`config.mk`:
```
export PLATFORM = asap7
export DESIGN_NAME = branch_predictor
export DESIGN_NICKNAME = d
export VERILOG_FILES = /design/src/rtl/branch_predictor_pkg.sv /design/src/rtl/sat_counter_2bit.sv /design/src/rtl/branch_predictor.sv
export SDC_FILE = /design/constraint.sdc
export NUM_CORES = 1
export LEC_CHECK = 0
export BUFFER_PORTS_ARGS = -buffer_cell BUFx2_ASAP7_75t_R
export CELL_PAD_IN_SITES_DETAIL_PLACEMENT = 0
export CELL_PAD_IN_SITES_GLOBAL_PLACEMENT = 1
export CORE_MARGIN = 1.5
export CORE_UTILIZATION = 45
export CORNER = TC
export CTS_BUF_LIST = BUFx4_ASAP7_75t_R
export CTS_CLUSTER_DIAMETER = 10
export CTS_CLUSTER_SIZE = 12
export DETAILED_ROUTE_END_ITERATION = 10
export PLACE_DENSITY = 0.72
export SETUP_SLACK_MARGIN = 2.0
export SYNTH_ARGS = -nofsm -noshare
export SYNTH_HDL_FRONTEND = slang
export SYNTH_SLANG_ARGS = --single-unit
```
`constraint.sdc`:
```
# times in ps, capacitances in fF
create_clock -name clk -period 670 [get_ports clk]
set_clock_uncertainty 20 [all_clocks]
set_input_delay 33.5 -clock clk [delete_from_list [all_inputs] [get_ports clk]]
set_output_delay 33.5 -clock clk [all_outputs]
set_load 1 [all_outputs]
```
`src/rtl/branch_predictor_pkg.sv`:
```
// Shared encodings for the branch predictor family: counter states, FSM states
// and the counter value written by the post-reset clear sweep.
package branch_predictor_pkg;

  localparam int unsigned CTR_BITS = 2;

  localparam logic [CTR_BITS-1:0] BP_SNT = 2'b00;
  localparam logic [CTR_BITS-1:0] BP_WNT = 2'b01;
  localparam logic [CTR_BITS-1:0] BP_WT  = 2'b10;
  localparam logic [CTR_BITS-1:0] BP_ST  = 2'b11;

  localparam logic [CTR_BITS-1:0] BP_CTR_INIT = BP_WNT;

  localparam logic [0:0] BP_STATE_INIT  = 1'b0;
  localparam logic [0:0] BP_STATE_READY = 1'b1;

  // A counter predicts taken when it sits in either taken state.
  function automatic logic bp_predict_taken(input logic [CTR_BITS-1:0] ctr);
    return ctr[1];
  endfunction

endpackage

```
`src/rtl/sat_counter_2bit.sv`:
```
// Two-bit saturating counter next-state function; purely combinational so it
// can be shared by any predictor that keeps its own counter storage.
module sat_counter_2bit
  import branch_predictor_pkg::*;
(
  input  logic [1:0] ctr,
  input  logic       taken,
  output logic [1:0] ctr_next
);

  always_comb begin
    ctr_next = ctr;
    if (taken) begin
      if (ctr != BP_ST) ctr_next = ctr + 2'd1;
    end else begin
      if (ctr != BP_SNT) ctr_next = ctr - 2'd1;
    end
  end

endmodule

```
`src/rtl/branch_predictor.sv`:
```
// Direct-mapped 2-bit counter predictor with a tagged BTB. Lookup is
// combinational in IF, training happens at the clock edge from EX.
module branch_predictor
  import branch_predictor_pkg::*;
#(
  parameter int unsigned XLEN       = 32,
  parameter int unsigned INDEX_BITS = 4
) (
  input  logic            clk,
  input  logic            reset,
  input  logic [XLEN-1:0] if_pc,
  output logic            branch_estimation,
  output logic [XLEN-1:0] predicted_pc,
  input  logic            ex_branch,
  input  logic [XLEN-1:0] ex_pc,
  input  logic            ex_branch_taken,
  input  logic [XLEN-1:0] ex_branch_target,
  output logic            init_busy
);

  localparam int unsigned ENTRIES  = 1 << INDEX_BITS;
  localparam int unsigned TAG_BITS = XLEN - INDEX_BITS - 2;

  logic [0:0]            state_q, state_d;
  logic [INDEX_BITS-1:0] sweep_idx_q, sweep_idx_d;

  logic                  valid_q  [ENTRIES];
  logic [TAG_BITS-1:0]   tag_q    [ENTRIES];
  logic [CTR_BITS-1:0]   ctr_q    [ENTRIES];
  logic [XLEN-1:0]       target_q [ENTRIES];

  logic [INDEX_BITS-1:0] if_idx, ex_idx;
  logic [TAG_BITS-1:0]   if_tag, ex_tag;
  logic                  ready, if_hit, ex_hit;
  logic [CTR_BITS-1:0]   ctr_upd;
  logic                  unused_pc_bits;

  // State register for the clear sweep.
  always_ff @(posedge clk) begin
    if (reset) begin
      state_q     <= BP_STATE_INIT;
      sweep_idx_q <= '0;
    end else begin
      state_q     <= state_d;
      sweep_idx_q <= sweep_idx_d;
    end
  end

  always_comb begin
    state_d     = state_q;
    sweep_idx_d = sweep_idx_q;
    case (state_q)
      BP_STATE_INIT: begin
        sweep_idx_d = sweep_idx_q + INDEX_BITS'(1);
        if (sweep_idx_q == INDEX_BITS'(ENTRIES - 1)) state_d = BP_STATE_READY;
      end
      default: ;
    endcase
  end

  assign ready     = (state_q == BP_STATE_READY) && !reset;
  assign init_busy = !ready;

  assign if_idx = if_pc[INDEX_BITS+1:2];
  assign if_tag = if_pc[XLEN-1:INDEX_BITS+2];
  assign ex_idx = ex_pc[INDEX_BITS+1:2];
  assign ex_tag = ex_pc[XLEN-1:INDEX_BITS+2];

  // Byte offsets within a 4-byte instruction never select an entry.
  assign unused_pc_bits = ^{if_pc[1:0], ex_pc[1:0]};

  // Zero-latency lookup sees the pre-update entry; no same-cycle bypass.
  assign if_hit            = valid_q[if_idx] && (tag_q[if_idx] == if_tag);
  assign branch_estimation = ready && if_hit && bp_predict_taken(ctr_q[if_idx]);
  assign predicted_pc      = branch_estimation ? target_q[if_idx] : if_pc + XLEN'(4);

  assign ex_hit = valid_q[ex_idx] && (tag_q[ex_idx] == ex_tag);

  sat_counter_2bit u_ctr (
    .ctr      (ctr_q[ex_idx]),
    .taken    (ex_branch_taken),
    .ctr_next (ctr_upd)
  );

  // Table storage: cleared by the sweep, trained from EX once ready.
  always_ff @(posedge clk) begin
    if (!reset) begin
      if (state_q == BP_STATE_INIT) begin
        valid_q[sweep_idx_q] <= 1'b0;
        ctr_q[sweep_idx_q]   <= BP_CTR_INIT;
      end else if (ex_branch) begin
        if (ex_hit) begin
          ctr_q[ex_idx] <= ctr_upd;
          if (ex_branch_taken) target_q[ex_idx] <= ex_branch_target;
        end else if (ex_branch_taken) begin
          valid_q[ex_idx]  <= 1'b1;
          tag_q[ex_idx]    <= ex_tag;
          target_q[ex_idx] <= ex_branch_target;
          ctr_q[ex_idx]    <= BP_WT;
        end
      end
    end
  end

endmodule

```
==> results of run 1 <==
final cells by class:
| class | count | area (sq um) | share of cell area, % |
|---|---|---|---|
| Inverter | 555 | 24.5 | 2.97 |
| Tap cell | 386 | 11.3 | 1.36 |
| Multi-Input combinational cell | 4395 | 426 | 51.7 |
| Clock inverter | 9 | 0.714 | 0.0866 |
| Timing Repair Buffer | 755 | 66.6 | 8.07 |
| Clock buffer | 94 | 9.59 | 1.16 |
| Sequential cell | 981 | 286 | 34.7 |
worst min-delay path, cell delays in order:
cell and delay, ps:
BUFx2 15, BUFx2 17, BUFx2 17, BUFx2 17, BUFx2 17, BUFx2 32, AO21x1 29
flip-flops by register name (all words and copies together) (netlist names):
register / flops
tag_q: 416
target_q: 512
valid_q: 16
state_q: 1
ctr_q: 32
sweep_idx_q: 4
worst paths after layout:
check,start,to,slack (ps)
worst max-delay path,tag_q[0][15]$_DFFE_PP_,predicted_pc[3],19
worst min-delay path,ex_branch_target[4],target_q[7][4]$_DFFE_PP_,15
worst max register to register,tag_q[0][6]$_DFFE_PP_,tag_q[13][14]$_DFFE_PP_,95
worst min register to register,valid_q[13]$_DFFE_PP_,valid_q[13]$_DFFE_PP_,36
through the flow:
step                      setup WS, ps  instance area [sq um]  setup TNS [ps]
after global placement            26.4                    781               0
after global routing             -4.05                    825           -34.9
after CTS                         6.60                    821               0
after floorplan                    151                    784               0
after detailed placement          25.5                    781               0
final                             18.8                    825               0
metal layers:
| metal | share of wire (%) | vias to the layer above | track usage [%] | wire [um] |
|---|---|---|---|---|
| M1 | - | 22300 | - | - |
| M2 | 38 | 33200 | 28.5 | 8240 |
| M3 | 51 | 3087 | 27.1 | 11000 |
| M4 | 8.6 | 328 | 2.45 | 1850 |
| M5 | 2.1 | 0 | 1.89 | 460 |
| M6 | 0 | 0 | 0 | 0 |
| M7 | 0 | - | 0 | 0 |
cells in the final DEF (no fill, tap or decap), types with 27 or more instances in the layout:
master and n:
AND2x2 64, AND3x1 176, AO21x1 795, AO21x2 27
AO32x1 31, AOI211x1 30, AOI21x1 38, BUFx2 516
BUFx3 144, BUFx4 94, BUFx6f 71, DFFHQNx1 981
INVx1 548, NAND2x1 961, NOR2x1 746, OA211x2 589
OA21x2 362, OAI21x1 55, OR3x1 270, OR4x1 32
XNOR2x2 48
cell families after synthesis:
kind of cell / Yosys count
compound gates: 1993
xor+xnor: 65
fa+ha+maj: 1
buf+inv: 1148
flops: 981
simple gates: 2336
repair_timing:
action	4_1_cts	5_1_grt
gates resized for setup	11	10
pin swaps	1	3
setup buffers	7	29
hold buffers	388	3
gates cloned	2	0
endpoints found under the setup margin	32	25
hold endpoints to repair	981	4
power by group through the flow:
stage	Combinational, mW	Sequential [mW]	Clock, mW
after floorplan	0.380	1.86	0
after global placement	0.464	1.86	0
after detailed placement	0.465	1.86	0
after CTS	0.504	1.79	0.830
after global routing	0.528	1.79	0.882
final	0.508	1.79	0.824
==> results.md, run 1 <==
* Gpl congestion at 0.589
* Grt ovf at 0
* Post-route non-filler standard cell count at 7175
* Register clock-pin slew on the reported worst setup and hold paths at 26 ps
* Worst-Margin Slew at 371 ps
* Clk Latency, worst-skew pair at 130 ps
* Fraction of layout cells with a size suffix above 1 at 30.0%
* # clock sinks at 981
* Post-synthesis async set-or-reset flop share at 0%
* MaxCap Viol Count at 0
* Most frequent cell after synthesis: DFFHQNx1
* DR pass1 iterations at 7
* Outcome: finished with violations
* Die width at 44.7 um
* Hold Path Depth at 7
* First-pass GRT wire length at 30700 um
* Gate power share at 16.3%
* Final ANT Viol Nets at 0
* Largest net degree at the start of global routing at 154
* Synth Cell Area at 784 sq um
* Routed WL per cell at 3.01 um
* Leading post-synthesis cells by cell area: DFFHQNx1 37%, NAND2x1 11%, AO21x1 8.9%, OA211x2 8.8%, NOR2x1 8.4%
* Crit path arrival time at 598 ps
* Final period util at 97.2%
* Via density at 8.22
* Num rows at 154
* Power, Total at 3.12 mW
* Synth Net Count at 6624
* Filler cells at 9206
* Failing checks: max-slew violations
* Crit path required time at 617 ps
* Top cells by instance count after synthesis: 981 x DFFHQNx1, 961 x NAND2x1, 795 x AO21x1
* CTS tree: done
* Die height at 44.7 um
* Cts bufs inserted at 92
* Crit-path max FO at 4
* PD cells at 3780 nW/um^2
* Avg Cell Area, Syn at 0.120 sq um
* CP Class: reg2out
* Final setup fails at 0
* Total track usage at 12.4%
* Critical Path Sink Type: primary output
* Worst-path cell chain: INVx1 -> OA211x2 -> OR3x1 -> OA211x2 -> OAI21x1 -> OA21x2 -> AND5x1 -> AND4x1 -> AND5x2 -> BUFx12f -> BUFx6f -> BUFx6f -> NAND2x1 -> OA21x2 -> BUFx2
* Fin crit period at 651 ps
* Max-slew violation count at 42
* Hold/Removal Path Class: in2reg
* Post-DP HPWL at 13500 um
* Final core occ at 47.6%
* Area Overhead vs Synth at 5.23%
* Die Area at 2000 sq um
* Post-synth top area share at 36.5%
* Seq pwr share at 57.3%
* CP delay by family, top: simple AND/OR/NAND/NOR gates
* Peak supply drop at 1.17 mV
* P_int at 2.26 mW
* Net Sw Power at 0.860 mW
* Post-synth top flop: DFFHQNx1
* Largest family of logic cells by synthesized area: compound AO/OA/AOI/OAI gates
* Core ar. at 1730 sq um
* Initial Utilization at 45.2%
* Complex-gate fraction of the synthesized area at 26.5%
* Crit-path slowest cell: DFFHQNx1
* CTS max path bufs at 3
* Via Count at 59000
* Inst Count DP at 6642
* Fin nets at 6880
* RSZ-0062 raised after global routing: true
* FF-to-FF path depth at 14
* # diodes at 0
* Post-synthesis adder-cell area fraction at 0.0167%
* CP Launch Type: flip-flop
* Iter 0 DRT Violations at 1255
* XOR/XNOR share of the synthesized area at 1.33%
* Final Hold Viols at 0
* Final hold slack at 15.1 ps
* Clock root cell: BUFx4
* H-tree depth at 3
* CP bufs+invs at 5
* Count of cell types in the netlist at 49
* Drt total wl at 21600 um
* Yosys warning total at 1
* Critical path depth at 15
* Clock Power Share at 26.4%
* Max frequency at 1.54 GHz
* P_leak at 770 nW
* Top-level I/O count at 134
* Slew HR at -15.9%
* Sw frac at 27.6%
* DRC viols at 0
* Mapped Cells at 6524
* Port bufs at 131
* Vias in the first global route at 50100
* Post-synthesis simple-gate area fraction at 26.4%
* Synthesis-stage register bit count at 981
* Post-synth top area cell: DFFHQNx1
* CP peak stage delay at 66 ps
* Sequential area share after synthesis at 36.5%
Power figures use the tool's default switching activity.
==> run 2: changes to the inputs <==
--- a/config.mk
+++ b/config.mk
@@ -5,7 +5,6 @@
 export SDC_FILE = /design/constraint.sdc
 export NUM_CORES = 1
 export LEC_CHECK = 0
-export BUFFER_PORTS_ARGS = -buffer_cell BUFx2_ASAP7_75t_R
 export CELL_PAD_IN_SITES_DETAIL_PLACEMENT = 0
 export CELL_PAD_IN_SITES_GLOBAL_PLACEMENT = 1
 export CORE_MARGIN = 1.5
@@ -15,7 +14,8 @@
 export CTS_CLUSTER_DIAMETER = 10
 export CTS_CLUSTER_SIZE = 12
 export DETAILED_ROUTE_END_ITERATION = 10
-export PLACE_DENSITY = 0.72
+export DONT_BUFFER_PORTS = 1
+export PLACE_DENSITY = 0.75
 export SETUP_SLACK_MARGIN = 2.0
 export SYNTH_ARGS = -nofsm -noshare
 export SYNTH_HDL_FRONTEND = slang
==> results.md, run 2 (synthesis gave the netlist of run 1 again) <==
* P_leak at 772 nW (+0.23%)
* Register clock-pin slew on the reported worst setup and hold paths at 27 ps (+2 ps)
* Cts bufs inserted at 92 (unchanged)
* PD cells at 3770 nW/um^2 (-0.32%)
* # clock sinks at 981 (unchanged)
* Die height at 44.7 um (unchanged)
* Via density at 8.50 (+3.4%)
* DR top layer: M7
* Vias in the first global route at 50800 (+1.5%)
* DR pass1 iterations at 6 (-1)
* Die width at 44.7 um (unchanged)
* Crit path required time at 617 ps (about the same)
* # diodes at 0 (unchanged)
* Routed WL per cell at 3.23 um (+7.3%)
* Max reg flops at 512 (unchanged)
* M3 wire len at 11400 um (+3.5%)
* HP Start: ex_pc[25]
* Most frequent cells in the layout: 981 x DFFHQNx1, 961 x NAND2x1, 795 x AO21x1
* Slew HR at -21.4% (-5.6 points)
* Final hold slack at 15.1 ps (+0.0117 ps)
* CTS max path bufs at 3 (unchanged)
* Die Area at 2000 sq um (unchanged)
* Top-level I/O count at 134 (unchanged)
* Total track usage at 13.2% (+0.80 points)
* Most common cell after layout, fill and taps aside: DFFHQNx1
* Gpl congestion at 0.603 (+2.4%)
* Critical R2R Launch: tag_q[2][2]$_DFFE_PP_
* Drt total wl at 23000 um (+6.8%)
* Largest net degree at the start of global routing at 250 (+62%)
* Hold/Removal Path Class: in2reg
* Failing checks: max-slew violations, negative setup slack
* Worst-Margin Slew at 389 ps (+17.8 ps)
* Outcome: finished with violations
* Hold EP: tag_q[5][19]$_DFFE_PP_
* Port bufs at 0 (-100%)
* Fin crit period at 701 ps (+49.5 ps)
* Initial Utilization at 45.2% (unchanged)
* Final Hold Viols at 0 (unchanged)
* Filler cells at 8939 (-2.9%)
* Critical Path Sink Type: primary output
* Via Count at 60700 (+2.9%)
* Grt ovf at 0 (unchanged)
* First-pass GRT wire length at 32300 um (+5.3%)
* Num rows at 154 (unchanged)
* Max frequency at 1.43 GHz (-7.1%)
* Crit path arrival time at 647 ps (+50 ps)
* Area Overhead vs Synth at 5.07%
* CP Class: in2out
* Power, Total at 3.10 mW (-0.48%)
* Clk Latency, worst-skew pair at 131 ps (about the same)
* Largest reg by FF count: target_q
* DRC viols at 0 (unchanged)
* CTS tree: done
* Hold Path Depth at 7 (unchanged)
* R2r endpoint: tag_q[0][21]$_DFFE_PP_
* Crit-path max FO at 122 (+118)
* Peak supply drop at 1.37 mV (+16%)
* Post-route setup slack at -30.7 ps (-49.5 ps)
* Final setup fails at 32 (+32)
* Fraction of layout cells with a size suffix above 1 at 29.6% (-0.42 points)
* Iter 0 DRT Violations at 1580 (+26%)
* CP Launch Type: primary input
* DRT M2 WL at 8470 um (+2.9%)
* FF-to-FF path depth at 15 (+1)
* H-tree depth at 3 (unchanged)
* Final ANT Viol Nets at 0 (unchanged)
* Core ar. at 1730 sq um (unchanged)
* MaxCap Viol Count at 0 (unchanged)
* Post-DP HPWL at 13800 um (+2.5%)
* Biggest regs: target_q: 512 flops, tag_q: 416 flops, ctr_q: 32 flops
* Fin nets at 6845 (-0.51%)
* Max-slew violation count at 57 (+36%)
* M4 wire len at 2330 um (+26%)
* Final period util at 105% (+7.4 points)
* Clock root cell: BUFx4
* R2r setup slk at 81 ps (-14 ps)
## run 2: routing by layer
| layer | vias up | track usage, % |
|---|---|---|
| M3 | 3927 | 27.9 |
| M2 | 34000 | 30.3 |
| M1 | 22300 | - |
| M5 | 22 | 2.74 |
| M7 | - | 0.146 |
| M6 | 8 | 0.125 |
| M4 | 462 | 2.96 |
## run 2: how the worst max path moves through the flow
stage | from | end | slack [ps]
final | if_pc[2] | predicted_pc[1] | -31
after global placement | if_pc[2] | predicted_pc[0] | -67
after CTS | tag_q[3][0]$_DFFE_PP_ | predicted_pc[0] | 9
after detailed placement | if_pc[2] | predicted_pc[0] | -63
after global routing | if_pc[2] | predicted_pc[1] | -41
after floorplan | if_pc[2] | predicted_pc[31] | 151
## run 2: metrics by stage
step	setup TNS, ps	area (sq um)	std cells	utilization [%]	setup slack (ps)
floorplan	0	784	6524	-	151
global placement	-1882	770	6504	44.4	-66.6
detailed placement	-1787	770	6504	44.4	-63.3
CTS	0	820	7121	47.3	9.20
global route	-1192	823	7140	47.5	-41.2
finish	-867	823	7140	47.5	-30.7
## run 2: area by class of cell
| cell class | instances | area, sq um | area share (%) |
|---|---|---|---|
| tap | 386 | 11.3 | 1.37 |
| timing repair buffer | 720 | 65.1 | 7.90 |
| sequential | 981 | 286 | 34.7 |
| multi-input combinational | 4395 | 426 | 51.7 |
| inverter | 555 | 24.6 | 2.99 |
| clock buffer | 96 | 9.80 | 1.19 |
| clock inverter | 7 | 0.831 | 0.101 |
## run 2: where the power goes
part           switching, mW  internal (mW)  total (mW)
Combinational          0.253          0.235       0.488
Clock                  0.564          0.264       0.828
Sequential            0.0246           1.76        1.79
Total                  0.842           2.26        3.10
## run 2: worst max-delay path: stages
cell and delay (ps):
BUFx24 42, OA211x2 97, OR3x1 31, OA211x2 39, NOR2x2 18, OA21x2 25
AND5x1 41, AND4x1 33, AND5x2 50, BUFx12f 26, BUFx12f 25, NOR2x1 10
AO21x1 24
## run 2: what timing repair did
item                       in CTS  in global routing
setup buffers                   1                  7
hold buffers                  508                  4
hold endpoints to repair      981                 14
gates cloned                    5                  6
pin swaps                       0                  5
resized for setup               0                 20
setup endpoints to repair      33                 32
==> run 3: changes to the inputs <==
--- a/config.mk
+++ b/config.mk
@@ -7,7 +7,6 @@
 export LEC_CHECK = 0
 export CELL_PAD_IN_SITES_DETAIL_PLACEMENT = 0
 export CELL_PAD_IN_SITES_GLOBAL_PLACEMENT = 1
-export CORE_MARGIN = 1.5
 export CORE_UTILIZATION = 45
 export CORNER = TC
 export CTS_BUF_LIST = BUFx4_ASAP7_75t_R
@@ -17,6 +16,7 @@
 export DONT_BUFFER_PORTS = 1
 export PLACE_DENSITY = 0.75
 export SETUP_SLACK_MARGIN = 2.0
+export SLEW_MARGIN = 20
 export SYNTH_ARGS = -nofsm -noshare
 export SYNTH_HDL_FRONTEND = slang
 export SYNTH_SLANG_ARGS = --single-unit
==> results.md, run 3 (synthesis gave the netlist of run 1 again) <==
* Most common cell after layout, fill and taps aside: DFFHQNx1
* DRC viols at 0 (unchanged)
* Max reg flops at 512 (unchanged)
* Die height at 43.7 um (-2.2%)
* Failing checks: max-slew violations, negative setup slack
* Largest reg by FF count: target_q
* CP endpoint: predicted_pc[1]
* Clk Latency, worst-skew pair at 131 ps (about the same)
* Grt ovf at 0 (unchanged)
* Most frequent cells in the layout: 981 x DFFHQNx1, 961 x NAND2x1, 794 x AO21x1
* Critical R2R Launch: tag_q[0][15]$_DFFE_PP_
* Max-slew violation count at 16 (-72%)
* Hold/Removal Path Class: in2reg
* Iter 0 DRT Violations at 1383 (-12%)
* # diodes at 0 (unchanged)
* FF-to-FF path depth at 14 (-1)
* Crit path required time at 617 ps (about the same)
* Area Overhead vs Synth at 4.07%
* Register clock-pin slew on the reported worst setup and hold paths at 27 ps (about the same)
* Via Count at 59200 (-2.5%)
* HP Start: ex_pc[5]
* Slew HR at -2.37% (+19 points)
* Cts bufs inserted at 92 (unchanged)
* Final ANT Viol Nets at 0 (unchanged)
* P_leak at 753 nW (-2.4%)
* R2r endpoint: tag_q[15][16]$_DFFE_PP_
* Biggest regs: target_q: 512 flops, tag_q: 416 flops, ctr_q: 32 flops
* RSZ-0062 raised after global routing: false
* Worst-Margin Slew at 328 ps (-61.0 ps)
* MaxCap Viol Count at 0 (unchanged)
* Final hold slack at 11.4 ps (-3.67 ps)
* Worst Setup SP: if_pc[2]
* Vias in the first global route at 50700 (-0.20%)
* Final Hold Viols at 0 (unchanged)
* CP Class: in2out
* CTS max path bufs at 3 (unchanged)
* R2r setup slk at 79 ps (-2 ps)
* Routed WL per cell at 3.10 um (-3.8%)
* DR pass1 iterations at 4 (-2)
* Drt total wl at 22000 um (-4.4%)
* Top-level I/O count at 134 (unchanged)
* Peak supply drop at 1.41 mV (+3.4%)
* Max frequency at 1.42 GHz (-0.80%)
* Outcome: finished with violations
* Total track usage at 13.4% (+0.16 points)
* Initial Utilization at 45.2% (unchanged)
* Final setup fails at 32 (unchanged)
* # clock sinks at 981 (unchanged)
* Placed cell area at 765 sq um (-0.66%)
* Largest net degree at the start of global routing at 123 (-51%)
* Fin nets at 6798 (-0.69%)
* Gpl congestion at 0.587 (-2.8%)
* Via density at 8.34 (-1.9%)
* Num rows at 154 (unchanged)
* Post-route setup slack at -36.3 ps (-5.64 ps)
* Final Cell Area at 816 sq um (-0.95%)
* CP Launch Type: primary input
* Die Area at 1910 sq um (-4.4%)
* Crit-path max FO at 116 (-4.9%)
* CTS tree: done
* Core ar. at 1730 sq um (unchanged)
* First-pass GRT wire length at 31300 um (-3.0%)
* Die width at 43.7 um (-2.2%)
* Port bufs at 0 (unchanged)
* Crit path arrival time at 653 ps (+6 ps)
* Fraction of layout cells with a size suffix above 1 at 29.1% (-0.44 points)
* H-tree depth at 3 (unchanged)
* Final period util at 105% (+0.84 points)
* Fin crit period at 706 ps (+5.64 ps)
* Clock root cell: BUFx4
* Post-DP HPWL at 13100 um (-5.6%)
* PD cells at 3790 nW/um^2 (+0.69%)
* Critical Path Sink Type: primary output
## run 3: cell count changes in the layout (fill, tap and decap cells not counted), moves of 4 or more
cell,change
BUFx3,-26
BUFx16f,-6
BUFx2,+7
BUFx12f,-4
BUFx4f,-5
BUFx6f,-11
## run 3: worst min path at each step
stage,to,slack [ps],depth (start not counted)
after floorplan,state_q$_SDFF_PP0_,8,1
after global placement,state_q$_SDFF_PP0_,9,1
after detailed placement,state_q$_SDFF_PP0_,9,1
after CTS,tag_q[6][2]$_DFFE_PP_,0.1,7
after global routing,target_q[15][17]$_DFFE_PP_,0.6,7
final,ctr_q[11][0]$_DFFE_PP_,11,6
## run 3: area by class of cell
cell class	count	area, sq um
clock buffers	93	9.49
flip-flops and latches	981	286
well taps	386	11.3
multi-input cells	4395	426
clock inverters	12	1.47
fillers	9155	918
inverters	555	24.5
repair buffers	673	57.1
## run 3: routing by layer
layer / GRT usage [%] / up-vias / routed length, um
M3: 29.0 / 3548 / 11200
M6: 0.116 / 8 / 22
M2: 30.2 / 33100 / 8040
M7: 0.0694 / - / 18
M4: 2.67 / 401 / 2080
M1: - / 22200 / -
M5: 2.80 / 10 / 704
## run 3: critical path, stage by stage
cell	delay, ps
BUFx24	26
BUFx10	48
OA211x2	115
OR3x1	34
AND3x1	22
OA21x2	31
AOI21x1	14
AND5x1	41
AND4x1	30
AND5x1	52
BUFx10	35
NOR2x1	17
AO21x1	26
## run 3: what timing repair did
item | CTS | global route
gates resized for setup | 4 | 6
hold buffers | 513 | 6
endpoints found under the setup margin | 14 | 30
setup buffers | 1 | 6
hold endpoints to repair | 981 | 23
## run 3: report_power, final
| group | total (mW) | leakage, nW | internal (mW) | switching [mW] |
|---|---|---|---|---|
| registers | 1.79 | 209 | 1.76 | 0.0250 |
| logic | 0.479 | 532 | 0.229 | 0.250 |
| clock network | 0.829 | 12.3 | 0.259 | 0.570 |
## run 3: per-stage QoR
stage / TNS (ps) / worst slack [ps] / std cells / utilization [%] / total power [mW]
3_5_place_dp: 0 / 42.2 / 6463 / 44.2 / 2.26
4_1_cts: 0 / 9.66 / 7082 / 47.0 / 3.09
2_1_floorplan: 0 / 151 / 6524 / - / 2.24
5_1_grt: 0 / 3.01 / 7095 / 47.0 / 3.17
3_3_place_gp: 0 / 40.9 / 6463 / 44.2 / 2.26
6_report: -846 / -36.3 / 7095 / 47.0 / 3.09
